**src/rtl/uart_tx_mmio.sv**
```systemverilog
// uart_tx_mmio: memory-mapped UART transmitter (8N1) with a byte FIFO and status register.
// Define UART_PARITY_EN to insert an even-parity bit before the stop bit (8E1).
//
// state  | meaning
// IDLE   | line high, waiting for a FIFO byte
// START  | start bit, line low
// DATA   | eight data bits, LSB first
// PARITY | even parity of the data byte (UART_PARITY_EN only)
// STOP   | stop bit, line high; pops the next byte without an idle gap
module uart_tx_mmio #(
  parameter int CLK_DIV    = 104,
  parameter int FIFO_DEPTH = 8
) (
  input  logic        clk,
  input  logic        rst_n,
  input  logic        sel,
  input  logic [31:0] addr,
  input  logic [2:0]  write_enable,
  input  logic [31:0] data_in,
  output logic [31:0] data_out,
  output logic        tx
);

  localparam int PTR_W  = (FIFO_DEPTH > 1) ? $clog2(FIFO_DEPTH) : 1;
  localparam int CNT_W  = $clog2(FIFO_DEPTH + 1);
  localparam int BAUD_W = $clog2(CLK_DIV);
  localparam logic [BAUD_W-1:0] BAUD_LOAD = BAUD_W'(CLK_DIV - 1);
  localparam logic [CNT_W-1:0]  FIFO_FULL = CNT_W'(FIFO_DEPTH);
  localparam logic [PTR_W-1:0]  PTR_LAST  = PTR_W'(FIFO_DEPTH - 1);

  typedef enum logic [2:0] {
    S_IDLE   = 3'd0,
    S_START  = 3'd1,
    S_DATA   = 3'd2,
`ifdef UART_PARITY_EN
    S_PARITY = 3'd3,
`endif
    S_STOP   = 3'd4
  } state_t;

  state_t             state_q, state_d;
  logic [BAUD_W-1:0]  baud_q, baud_d;
  logic [2:0]         bit_idx_q, bit_idx_d;
  logic [7:0]         shift_q, shift_d;
  logic               tx_q, tx_d;
  logic [31:0]        data_out_q, data_out_d;
  logic               ovf_q, ovf_d;
  logic [CNT_W-1:0]   count_q, count_d;
  logic [PTR_W-1:0]   wr_ptr_q, wr_ptr_d;
  logic [PTR_W-1:0]   rd_ptr_q, rd_ptr_d;
  logic [7:0]         fifo_mem [FIFO_DEPTH];
`ifdef UART_PARITY_EN
  logic               par_q, par_d;
`endif

  logic        store, load, data_store, status_store;
  logic        push, pop, baud_done, fifo_empty;
  logic [7:0]  head;
  logic [31:0] status_word;
  logic        unused_ok;

  assign store        = sel && (write_enable != 3'b000);
  assign load         = sel && (write_enable == 3'b000);
  assign data_store   = store && (addr[3:2] == 2'd0);
  assign status_store = store && (addr[3:2] == 2'd1);
  assign fifo_empty   = (count_q == '0);
  assign head         = fifo_mem[rd_ptr_q];
  assign baud_done    = (baud_q == '0);
  assign unused_ok    = ^{addr[31:4], addr[1:0], data_in[31:8]};

  function automatic logic [PTR_W-1:0] ptr_inc(input logic [PTR_W-1:0] p);
    return (p == PTR_LAST) ? '0 : p + PTR_W'(1);
  endfunction

  // A push into a full FIFO is still accepted when the FSM pops on the same edge.
  assign push = data_store && ((count_q != FIFO_FULL) || pop);

  always_comb begin
    ovf_d    = ovf_q;
    wr_ptr_d = wr_ptr_q;
    rd_ptr_d = rd_ptr_q;
    count_d  = count_q;
    if (data_store && !push) begin
      ovf_d = 1'b1;
    end else if (status_store && data_in[3]) begin
      ovf_d = 1'b0;
    end
    if (push) wr_ptr_d = ptr_inc(wr_ptr_q);
    if (pop)  rd_ptr_d = ptr_inc(rd_ptr_q);
    case ({push, pop})
      2'b10:   count_d = count_q + CNT_W'(1);
      2'b01:   count_d = count_q - CNT_W'(1);
      default: count_d = count_q;
    endcase
  end

  always_comb begin
    state_d   = state_q;
    baud_d    = baud_q;
    bit_idx_d = bit_idx_q;
    shift_d   = shift_q;
    pop       = 1'b0;
`ifdef UART_PARITY_EN
    par_d     = par_q;
`endif
    case (state_q)
      S_IDLE: begin
        if (!fifo_empty) begin
          pop     = 1'b1;
          shift_d = head;
          baud_d  = BAUD_LOAD;
          state_d = S_START;
`ifdef UART_PARITY_EN
          par_d   = ^head;
`endif
        end
      end
      S_START: begin
        if (baud_done) begin
          bit_idx_d = 3'd0;
          baud_d    = BAUD_LOAD;
          state_d   = S_DATA;
        end else begin
          baud_d = baud_q - BAUD_W'(1);
        end
      end
      S_DATA: begin
        if (baud_done) begin
          shift_d = {1'b0, shift_q[7:1]};
          baud_d  = BAUD_LOAD;
          if (bit_idx_q == 3'd7) begin
`ifdef UART_PARITY_EN
            state_d = S_PARITY;
`else
            state_d = S_STOP;
`endif
          end else begin
            bit_idx_d = bit_idx_q + 3'd1;
          end
        end else begin
          baud_d = baud_q - BAUD_W'(1);
        end
      end
`ifdef UART_PARITY_EN
      S_PARITY: begin
        if (baud_done) begin
          baud_d  = BAUD_LOAD;
          state_d = S_STOP;
        end else begin
          baud_d = baud_q - BAUD_W'(1);
        end
      end
`endif
      S_STOP: begin
        // Chain straight into the next start bit when more data is waiting.
        if (baud_done) begin
          if (!fifo_empty) begin
            pop     = 1'b1;
            shift_d = head;
            baud_d  = BAUD_LOAD;
            state_d = S_START;
`ifdef UART_PARITY_EN
            par_d   = ^head;
`endif
          end else begin
            state_d = S_IDLE;
          end
        end else begin
          baud_d = baud_q - BAUD_W'(1);
        end
      end
      default: state_d = S_IDLE;
    endcase
  end

  // The line is registered from the next state so tx changes right after the entry edge.
  always_comb begin
    tx_d = 1'b1;
    case (state_d)
      S_START:  tx_d = 1'b0;
      S_DATA:   tx_d = shift_d[0];
`ifdef UART_PARITY_EN
      S_PARITY: tx_d = par_d;
`endif
      default:  tx_d = 1'b1;
    endcase
  end

  assign status_word = {16'd0, 8'(count_q), 4'd0, ovf_q, (state_q != S_IDLE),
                        fifo_empty, (count_q == FIFO_FULL)};

  always_comb begin
    data_out_d = data_out_q;
    if (load) begin
      case (addr[3:2])
        2'd1:    data_out_d = status_word;
        2'd2:    data_out_d = 32'(CLK_DIV);
        default: data_out_d = 32'd0;
      endcase
    end
  end

  always_ff @(posedge clk) begin
    if (push) fifo_mem[wr_ptr_q] <= data_in[7:0];
  end

  always_ff @(posedge clk or negedge rst_n) begin
    if (!rst_n) begin
      state_q    <= S_IDLE;
      baud_q     <= '0;
      bit_idx_q  <= 3'd0;
      shift_q    <= 8'd0;
      tx_q       <= 1'b1;
      data_out_q <= 32'd0;
      ovf_q      <= 1'b0;
      count_q    <= '0;
      wr_ptr_q   <= '0;
      rd_ptr_q   <= '0;
`ifdef UART_PARITY_EN
      par_q      <= 1'b0;
`endif
    end else begin
      state_q    <= state_d;
      baud_q     <= baud_d;
      bit_idx_q  <= bit_idx_d;
      shift_q    <= shift_d;
      tx_q       <= tx_d;
      data_out_q <= data_out_d;
      ovf_q      <= ovf_d;
      count_q    <= count_d;
      wr_ptr_q   <= wr_ptr_d;
      rd_ptr_q   <= rd_ptr_d;
`ifdef UART_PARITY_EN
      par_q      <= par_d;
`endif
    end
  end

  assign tx       = tx_q;
  assign data_out = data_out_q;

endmodule

```
**config.mk**
```make
export PLATFORM = ihp-sg13g2
export DESIGN_NAME = uart_tx_mmio
export DESIGN_NICKNAME = d
export VERILOG_FILES = /design/src/rtl/uart_tx_mmio.sv
export SDC_FILE = /design/constraint.sdc
export NUM_CORES = 1
export LEC_CHECK = 0
export BUFFER_PORTS_ARGS = -buffer_cell sg13g2_buf_4
export CORE_AREA = 35 35 148 196
export DETAILED_ROUTE_END_ITERATION = 7
export DIE_AREA = 0 0 183 231
export PLACE_DENSITY = 0.78
export SETUP_SLACK_MARGIN = 0.1
export SYNTH_ARGS = -nofsm -noshare
export SYNTH_HDL_FRONTEND = slang
export SYNTH_SLANG_ARGS = --single-unit
```
**constraint.sdc**
```tcl
create_clock -name clk -period 4 [get_ports clk]
set_input_delay 0 -clock clk [delete_from_list [all_inputs] [get_ports clk]]
set_output_delay 0 -clock clk [all_outputs]
set_load 0.02 [all_outputs]
```
==> results of run 1 <==
-- through the flow --
stage | setup slack, ns | power [uW] | utilization | std cells
finish | 1.758 | 3849 | 0.6450 | 580
global placement | 1.797 | 2907 | 0.5891 | 545
global route | 1.514 | 4003 | 0.6450 | 580
detailed placement | 1.757 | 2950 | 0.5891 | 545
CTS | 1.716 | 3870 | 0.6450 | 580
floorplan | 2.703 | 2764 | - | 558
-- routing by layer --
metal	up-vias	track usage	wire (um)
Metal5	-	0	0
Metal3	93	0.07669	6655
Metal2	1612	0.1367	8917
Metal4	0	0.001216	592
Metal1	1857	-	-
-- cells by family after synthesis --
group / share of synthesized area
muxes: 0.2080
other: 0.001505
xor gates and xnor gates: 0.01655
and+or+nand+nor: 0.1038
AOI/OAI and AO/OA: 0.06823
DFF: 0.5383
buffers and inverters: 0.06357
-- cell usage after synthesis, types with 2 or more instances --
| cell | n | area share |
|---|---|---|
| a22oi_1 | 11 | 0.012 |
| buf_2 | 9 | 0.0085 |
| xnor2_1 | 9 | 0.014 |
| xor2_1 | 2 | 0.0030 |
| nand2_1 | 36 | 0.027 |
| buf_4 | 5 | 0.0075 |
| dfrbpq_1 | 106 | 0.54 |
| nor3_1 | 8 | 0.0075 |
| nor2_1 | 21 | 0.016 |
| nand4_1 | 7 | 0.0079 |
| and2_1 | 4 | 0.0038 |
| o21ai_1 | 37 | 0.035 |
| mux2_1 | 77 | 0.14 |
| or3_1 | 2 | 0.0026 |
| nand2b_1 | 3 | 0.0028 |
| nor2b_1 | 4 | 0.0038 |
| buf_1 | 49 | 0.037 |
| nor4_2 | 3 | 0.0068 |
| nand3_1 | 8 | 0.0075 |
| mux4_1 | 16 | 0.063 |
| and3_1 | 3 | 0.0039 |
| nor2_2 | 2 | 0.0023 |
| a21oi_1 | 18 | 0.017 |
| or2_1 | 3 | 0.0028 |
| a21o_1 | 2 | 0.0026 |
| nor4_1 | 2 | 0.0023 |
| inv_1 | 19 | 0.011 |
| or4_1 | 3 | 0.0045 |
-- sequential cells by signal (all words and copies together) (netlist names) --
register   flops
count_q        4
fifo_mem      64
data_out       9
tx             1
ovf_q          1
state_q        3
baud_q         7
wr_ptr_q       3
shift_q        8
rd_ptr_q       3
bit_idx_q      3
-- path summary, 6_finish.rpt --
path | from | to | slack (ns) | depth (start not counted)
worst max-delay path | baud_q[0] | fifo_mem[2][4] | 1.76 | 6
worst min-delay path | write_enable[1] | data_out[2] | 0.03 | 4
worst max register to register | baud_q[0] | fifo_mem[2][4] | 1.76 | 6
min in group asynchronous | rst_n | baud_q[5] | 0.28 | 2
max in group asynchronous | rst_n | ovf_q | 2.99 | 5
worst min register to register | data_out[3] | data_out[3] | 0.29 | 2
-- critical path, cell delays in order, from the launching register on --
cell and delay [ns]:
dfrbpq_1 0.22, nor4_2 0.22, nand2_2 0.12, a221oi_1 0.29
buf_1 0.23, nand4_1 0.76, mux2_1 0.28
-- cells in the final DEF, fill, tap and decap left out, drive strengths merged, types with 4 or more instances in the layout --
cell type	netlist	routed
nor2	23	23
nand3	8	8
xnor2	9	9
o21ai	37	37
inv	19	25
nor4	5	5
buf	63	67
a21oi	18	18
dfrbpq	106	106
nor3	8	8
nor2b	4	4
mux4	16	16
tielo	1	22
nand4	7	7
a22oi	11	11
tiehi	1	64
and2	4	4
nand2	37	37
mux2	77	77
dlygate4sd3	0	12
-- power groups by stage --
| stage | combinational (uW) | sequential, uW | clock (uW) |
|---|---|---|---|
| final | 821 | 2130 | 900 |
| after global routing | 890 | 2160 | 953 |
| after CTS | 820 | 2130 | 918 |
| after detailed placement | 805 | 2140 | 0 |
| after global placement | 783 | 2120 | 0 |
| after floorplan | 699 | 2060 | 0 |
-- timing repair --
| action | CTS | global route |
|---|---|---|
| hold buffers | 12 | 0 |
| setup endpoints to repair | 0 | 0 |
| hold endpoints to repair | 65 | 0 |
-- cell type report --
cell class	instances	area, um2	share of cell area
multi-input combinational	284	3827	0.3393
clock inverter	6	32.66	0.002896
clock buffer	17	749.3	0.06645
timing repair buffer	62	747.5	0.06629
inverter	19	103.4	0.009171
sequential	106	5193	0.4605
tie	86	624.2	0.05535
==> results.yml, run 1 <==
logic_synthesis:
  synth.ff_latch_count: 106
  synthCells: 474
  synth_area_mm2: 0.009647
  synth_ff_type: "dfrbpq_1"
  avgSynthCellArea_um2: 20.35
  yosysWarnings: 1
  synth.distinct_cells: 33
  seq_area_frac_synth: 0.5383
routing:
  viasPerCell: 6.141
  drt_wl_total_um: 16170
  drtPass1Iterations: 4
  drcViolationCount: 0
  wl_per_cell_um: 27.87
  via_count: 3562
  initialDrtViolationCount: 168
  ant_nets: 0
clock_network:
  cts_root_buffer: "buf_8"
  cts_sinks: 106
  postCtsResizedCells: 0
  clk_latency_ns: 0.30
  cts_buffers: 17
  tritoncts: "built"
  clk_path_buf_depth: 2
  clk_pin_slew_ns: 0.03
  postCtsSetupBuffers: 0
  cts.htree.levels: 4
flow_run:
  drv_cap: 0
cells_and_area:
  fin_area_mm2: 0.01128
  fin_nets: 646
  nFillCells: 813
  drive_gt1_frac: 0.08448
  syn_to_final_growth_pct: 16.89
  antenna_cells: 0
worst_setup_path:
  required_ns: 4.17
  critPathLaunchType: "flip-flop"
  worstSetupEndpointType: "flip-flop"
  path_class: "reg2reg"
  critPathMaxFanout: 8
  cp_data_arrival_time_ns: 2.41
timing:
  rsz0062_at_grt: "false"
  fin_crit_sh: 0.5605
  relSlewSlack: 0.6486
  slew_violations: 0
  tightest_slew_ns: 0.8812
  tns_ns: 0
  setup_viol: 0
  period_minus_slack_ns: 2.242
  hold_viol: 0
  fin_skew_ns: 0.004289
  max_freq_mhz: 446.0
  fin_hold_ws_ns: 0.02569
  drv_fanout: 1
power:
  comb_power_share: 0.213
  p_seq_frac: 0.553
  power.switching_uw: 801.9
  peakVddDrop_uv: 3667
  pwr-share-clk: 0.234
  internal_power_uw: 3047
  swShare: 0.2083
  leakagePower_uw: 0.4676
  powerDensity_mw_per_mm2: 341.3
global_routing:
  grt_pass1_wl_um: 25410
  grt_overflow: 0
  grt_antenna_before_repair: 0
  grt_pass1_vias: 3667
  grtUsageTotal: 0.05217
  grt_max_degree: 17
floorplan:
  die_area_mm2: 0.04227
  rows: 41
  coreArea_mm2: 0.01748
  die_h_um: 231
  start_util: 0.5518
  io_pins: 103
  nWellTaps: 0
  dieWidth_um: 183
placement:
  place_area_mm2: 0.01030
  portBuffers: 26
  gp_congestion: 0.5628
  place_hpwl_um: 12260
outcome:
  violations: "fanout limit"
  status: "finished, violations left"
worst_hold_path:
  hold_class: "in2reg"
Power figures use the tool's default switching activity.
==> run 2: changes to the inputs <==
--- a/config.mk
+++ b/config.mk
@@ -6,10 +6,10 @@
 export NUM_CORES = 1
 export LEC_CHECK = 0
 export BUFFER_PORTS_ARGS = -buffer_cell sg13g2_buf_4
-export CORE_AREA = 35 35 148 196
+export CORE_AREA = 35 35 153 202
 export DETAILED_ROUTE_END_ITERATION = 7
-export DIE_AREA = 0 0 183 231
-export PLACE_DENSITY = 0.78
+export DIE_AREA = 0 0 188 237
+export PLACE_DENSITY = 0.75
 export SETUP_SLACK_MARGIN = 0.1
 export SYNTH_ARGS = -nofsm -noshare
 export SYNTH_HDL_FRONTEND = slang
==> constraint.sdc (replaced) <==
create_clock -name clk -period 1.9 [get_ports clk]
set_input_delay 0 -clock clk [delete_from_list [all_inputs] [get_ports clk]]
set_output_delay 0 -clock clk [all_outputs]
set_load 0.02 [all_outputs]
==> run 2 against run 1 <==
  * The run still ends with fanout limit unresolved
  * Sequential cell count did not move
  * Sequential power rose by 110%
  * Non-clock buffer count rose by 21
  * First-iteration DRC count rose by 40%
  * Sequential share of layout area fell by 0.81 points
  * Largest power group unchanged
  * Highest routed layer unchanged
==> results.yml, run 2 (same netlist as run 1, synthesis figures left out) <==
cells_and_area:
  syn_to_final_growth_pct: 18.98
  mostFrequentLayoutCell: "dfrbpq_1"
  fin_nets: 667
  most-common-layout-cells: "dfrbpq_1, mux2_1, tiehi, o21ai_1, nand2_1"
  final_util: 0.6005
  largest_register: "fifo_mem"
  drive_gt1_frac: 0.1015
  antenna_cells: 0
  largest_register_ffs: 64
placement:
  gp_congestion: 0.5494
  portBuffers: 26
  post-place-ws_ns: 0.1284
  place_hpwl_um: 12480
worst_setup_path:
  ff2ff_path_depth: 8
  rrSetupSlack_ns: 0.22
  timing.rr.start: "baud_q[1]"
  path_cells: "nor4_2, nand2_2, a221oi_1, buf_2, buf_1, nand4_1, buf_2, mux2_1"
  cp_slowest_stage_delay_ns: 0.22
  worst-path-buf-inv: 3
  critPathLaunchType: "flip-flop"
  critical_path.top_delay_family: "simple AND/OR/NAND/NOR gates"
  r2r-end: "fifo_mem[6][6]"
  worstSetupEndpointType: "flip-flop"
  cp_slowest_cell: "dfrbpq_1"
  required_ns: 2.08
  crit_top_cell: "buf_2"
  critPathMaxFanout: 7
  cp_data_arrival_time_ns: 1.86
  path_class: "reg2reg"
routing:
  ant_nets: 0
  viasPerCell: 6.042
  drcViolationCount: 0
  initialDrtViolationCount: 236
  via_count: 3631
  drtPass1Iterations: 5
  drt_wl_total_um: 16440
  wl_per_cell_um: 27.35
clock_network:
  cts.htree.levels: 4
  cts_root_buffer: "buf_8"
  cts_sinks: 106
  clk_latency_ns: 0.30
  cts_buffers: 17
  clk_path_buf_depth: 2
  tritoncts: "built"
  clk_pin_slew_ns: 0.03
floorplan:
  nWellTaps: 0
  dieWidth_um: 188
  io_pins: 103
  start_util: 0.5047
  die_area_mm2: 0.04456
  rows: 43
  coreArea_mm2: 0.01911
  die_h_um: 237
timing:
  period_minus_slack_ns: 1.684
  fin_crit_sh: 0.8862
  fin_hold_ws_ns: 0.06907
  worst_slack_ns: 0.2162
  slew_violations: 0
  drv_fanout: 1
  relSlewSlack: 0.8409
  fin_skew_ns: 0.01193
  max_freq_mhz: 593.9
  rsz0062_at_grt: "false"
  tightest_slew_ns: 0.3990
  hold_viol: 0
  setup_viol: 0
  tns_ns: 0
power:
  peakVddDrop_uv: 8946
  leakagePower_uw: 0.5578
  power_uw: 8122
  powerDensity_mw_per_mm2: 707.6
worst_hold_path:
  hold_class: "in2reg"
  min_path_cells: 4
  min-delay-start: "write_enable[1]"
  min_to: "data_out[10]"
flow_run:
  drv_cap: 0
global_routing:
  grt_antenna_before_repair: 0
  grt_pass1_wl_um: 25680
  grtUsageTotal: 0.05051
  grt_overflow: 0
  grt_pass1_vias: 3740
  grt_max_degree: 17
outcome:
  status: "finished, violations left"
  violations: "fanout limit"
[run 2: cell count changes in the layout (fill, tap and decap cells not counted)]
cell    previous run  this run
buf_1             24        34
buf_2              0         7
buf_4             26        30
nor3_1             8         7
nor3_2             0         1
[run 2: per-layer routing]
metal   wire length [um]  global-route usage  vias up
Metal3              6876             0.07380       69
Metal4               525           0.0009918        0
Metal5                 0                   0        -
Metal1                 -                   -     1906
Metal2              9037              0.1347     1656
[run 2: repair_timing]
action / CTS / global route
hold buffers: 12 / 0
hold endpoints to repair: 65 / 0
endpoints found under the setup margin: 0 / 52
gates resized for setup: 0 / 4
setup buffers: 0 / 6
[run 2: report_power, final]
group	switching [uW]	total, uW	internal (uW)
clock network	629	1900	1270
logic	678	1710	1030
registers	387	4510	4120
total	1700	8120	6430
[run 2: worst min-delay path: stages]
cell and delay, ns:
buf_4 0.06, nor3_1 0.06, nand2_1 0.12, o21ai_1 0.08
[run 2: layout make-up]
class / count / area, um2
fill: 943 / 7637
sequential: 106 / 5193
multi-input combinational: 284 / 3834
timing repair buffer: 83 / 941.7
clock buffer: 17 / 749.3
tie: 86 / 624.2
inverter: 19 / 103.4
clock inverter: 6 / 32.66
[run 2: how the worst max path moves through the flow]
stage	start	endpoint	slack (ns)	cells after the start
floorplan	baud_q[0]	fifo_mem[3][0]	0.60	7
global placement	baud_q[0]	fifo_mem[3][7]	0.16	7
detailed placement	baud_q[0]	fifo_mem[3][2]	0.13	7
CTS	baud_q[0]	fifo_mem[3][2]	0.10	7
global route	baud_q[1]	fifo_mem[3][2]	0.07	8
finish	baud_q[1]	fifo_mem[6][6]	0.22	8
[run 2: stage by stage]
stage,instance area (um2),instances
after floorplan,10260,558
after global placement,10430,560
after detailed placement,10430,560
after CTS,11410,595
after global routing,11480,601
final,11480,601
==> run 3: changes to the inputs <==
--- a/config.mk
+++ b/config.mk
@@ -6,10 +6,13 @@
 export NUM_CORES = 1
 export LEC_CHECK = 0
 export BUFFER_PORTS_ARGS = -buffer_cell sg13g2_buf_4
-export CORE_AREA = 35 35 153 202
+export CELL_PAD_IN_SITES_DETAIL_PLACEMENT = 0
+export CELL_PAD_IN_SITES_GLOBAL_PLACEMENT = 1
+export CORE_AREA = 35 35 165 219
 export DETAILED_ROUTE_END_ITERATION = 7
-export DIE_AREA = 0 0 188 237
+export DIE_AREA = 0 0 200 254
 export PLACE_DENSITY = 0.75
+export RECOVER_POWER = 50
 export SETUP_SLACK_MARGIN = 0.1
 export SYNTH_ARGS = -nofsm -noshare
 export SYNTH_HDL_FRONTEND = slang
==> run 3 against run 2 <==
  * The flow still finishes with violations (fanout limit)
  * Global-route usage shrank 0.72 points
  * Final area shrank 1.2%
  * Cell count stayed put
  * Fmax rose by 0.74%
  * Wire length decreased by 1.1%
  * First-iteration DRC count shrank 37%
  * Sequential power down 0.9%
  * Sequential share of layout area rose by 0.54 points
  * Non-clock buffer count unchanged
  * Via count fell by 0.96%
  * Highest routed layer unchanged
==> results.yml, run 3 (same netlist as run 1, synthesis figures left out) <==
timing:
  rsz0062_at_grt: "false"
  tns_ns: 0
  relSlewSlack: 0.7267
  max_freq_mhz: 598.3
  period_minus_slack_ns: 1.671
  drv_fanout: 1
  fin_skew_ns: 0.009947
  setup_viol: 0
  hold_viol: 0
  tightest_slew_ns: 0.6852
  fin_crit_sh: 0.8797
  slew_violations: 0
clock_network:
  cts_sinks: 106
  postCtsResizedCells: 0
  clk_path_buf_depth: 2
  cts.htree.levels: 4
  clk_pin_slew_ns: 0.03
  clk_latency_ns: 0.30
  tritoncts: "built"
  cts_buffers: 17
  cts_root_buffer: "buf_8"
placement:
  gp_congestion: 0.5506
  portBuffers: 26
  place_hpwl_um: 12770
worst_setup_path:
  cp_data_arrival_time_ns: 1.85
  critical_path.top_delay_family: "simple AND/OR/NAND/NOR gates"
  critPathMaxFanout: 8
  cp_slowest_stage_delay_ns: 0.24
  timing.rr.start: "baud_q[0]"
  ff2ff_path_depth: 8
  cp_slowest_cell: "nor4_2"
  path_cells: "nor4_2, nand2_2, a221oi_1, buf_1, buf_1, nand4_1, buf_2, mux2_1"
  r2r-end: "fifo_mem[1][7]"
  rrSetupSlack_ns: 0.23
  required_ns: 2.07
  worstSetupEndpointType: "flip-flop"
  path_class: "reg2reg"
  critPathLaunchType: "flip-flop"
  crit_top_cell: "buf_1"
  worst-path-buf-inv: 3
global_routing:
  grt_pass1_vias: 3831
  grt_overflow: 0
  grt_antenna_before_repair: 0
  grtUsageTotal: 0.04331
  grt_max_degree: 17
  grt_pass1_wl_um: 25480
routing:
  wl_metal4_um: 331
  drcViolationCount: 0
  wl_metal3_um: 6897
  drtPass1Iterations: 4
  ant_nets: 0
  viasPerCell: 5.983
  via_count: 3596
  drt_wl_total_um: 16260
  initialDrtViolationCount: 148
  route.layer.metal2.wl_um: 9026
  wl_per_cell_um: 27.05
cells_and_area:
  nFillCells: 1275
  antenna_cells: 0
  mostFrequentLayoutCell: "dfrbpq_1"
  largest_register_ffs: 64
  most-common-layout-cells: "dfrbpq_1, mux2_1, tiehi, buf_1, o21ai_1"
  drive_gt1_frac: 0.06489
  largest_register: "fifo_mem"
  final_util: 0.4926
  seqCellArea_mm2: 0.005193
  multi_input_area_mm2: 0.003816
  fin_nets: 667
  syn_to_final_growth_pct: 17.57
worst_hold_path:
  hold_class: "in2reg"
  min_to: "fifo_mem[7][3]"
  min-delay-start: "data_in[3]"
  min_path_cells: 3
floorplan:
  start_util: 0.4190
  die_area_mm2: 0.05080
  rows: 47
  coreArea_mm2: 0.02302
  die_h_um: 254
  io_pins: 103
  nWellTaps: 0
  dieWidth_um: 200
outcome:
  status: "finished, violations left"
  violations: "fanout limit"
flow_run:
  drv_cap: 0
power:
  pwr-share-clk: 0.235
  comb_power_share: 0.211
  p_seq_frac: 0.554
  powerDensity_mw_per_mm2: 711.1
  power.switching_uw: 1669
  leakagePower_uw: 0.8004
  internal_power_uw: 6396
  swShare: 0.2069
  peakVddDrop_uv: 21360
## run 3: cell types whose count changed in the layout (fill, tap and decap cells not counted)
cell / delta
buf_1: +18
buf_4: -18
buf_2: -2
dlygate4sd2_1: +1
dlygate4sd3_1: +1
nor3_1: +1
nor3_2: -1
nor4_1: +1
nor4_2: -1
## run 3: area by class of cell
class | count | share of cell area
Tie cell | 86 | 0.05503
Sequential cell | 106 | 0.4578
Inverter | 19 | 0.009119
Clock inverter | 6 | 0.002880
Timing Repair Buffer | 83 | 0.07263
Multi-Input combinational cell | 284 | 0.3364
Clock buffer | 17 | 0.06607
## run 3: through the flow
| step | instance area (um2) | hold WS, ns | cells | total power (uW) | setup slack, ns |
|---|---|---|---|---|---|
| 6_report | 11340 | 0.06034 | 601 | 8065 | 0.2285 |
| 5_1_grt | 11340 | 0.04878 | 601 | 8416 | 0.07556 |
| 4_1_cts | 11410 | 0.04598 | 595 | 8164 | 0.1361 |
| 3_5_place_dp | 10410 | 0.1795 | 559 | 6215 | 0.1501 |
| 3_3_place_gp | 10410 | 0.1721 | 559 | 6151 | 0.1882 |
| 2_1_floorplan | 10260 | 0.08138 | 558 | 5818 | 0.6031 |
## run 3: how the worst max path moves through the flow
stage	start	endpoint	slack [ns]	depth (start not counted)
after global routing	baud_q[0]	fifo_mem[4][5]	0.08	8
after floorplan	baud_q[0]	fifo_mem[3][0]	0.60	7
after detailed placement	baud_q[0]	fifo_mem[1][7]	0.15	7
after CTS	baud_q[0]	fifo_mem[1][7]	0.14	7
final	baud_q[0]	fifo_mem[1][7]	0.23	8
after global placement	baud_q[0]	fifo_mem[5][7]	0.19	7
## run 3: timing repair
action / CTS / global route
hold endpoints to repair: 61 / 0
setup buffers: 0 / 6
endpoints found under the setup margin: 0 / 43
hold buffers: 13 / 0
## run 3: routing by layer
metal,up-vias,part of all wire,GRT usage
Metal1,1904,-,-
Metal2,1636,0.56,0.1099
Metal3,56,0.42,0.06691
Metal4,0,0.020,0.0004255
Metal5,-,0,0
## run 3: power groups by stage
stage / sequential (uW) / combinational (uW) / clock (uW)
4_1_cts: 4490 / 1740 / 1940
2_1_floorplan: 4350 / 1470 / 0
3_3_place_gp: 4480 / 1670 / 0
6_report: 4470 / 1700 / 1900
3_5_place_dp: 4510 / 1700 / 0
5_1_grt: 4550 / 1860 / 2010
## run 3: worst reg2reg max path: cells and delay by family (launching register included)
family,cells,stage delay (ns)
buf+inv,3,0.47
flops,1,0.23
mux,1,0.16
simple gates,3,0.53
compound gates,1,0.16
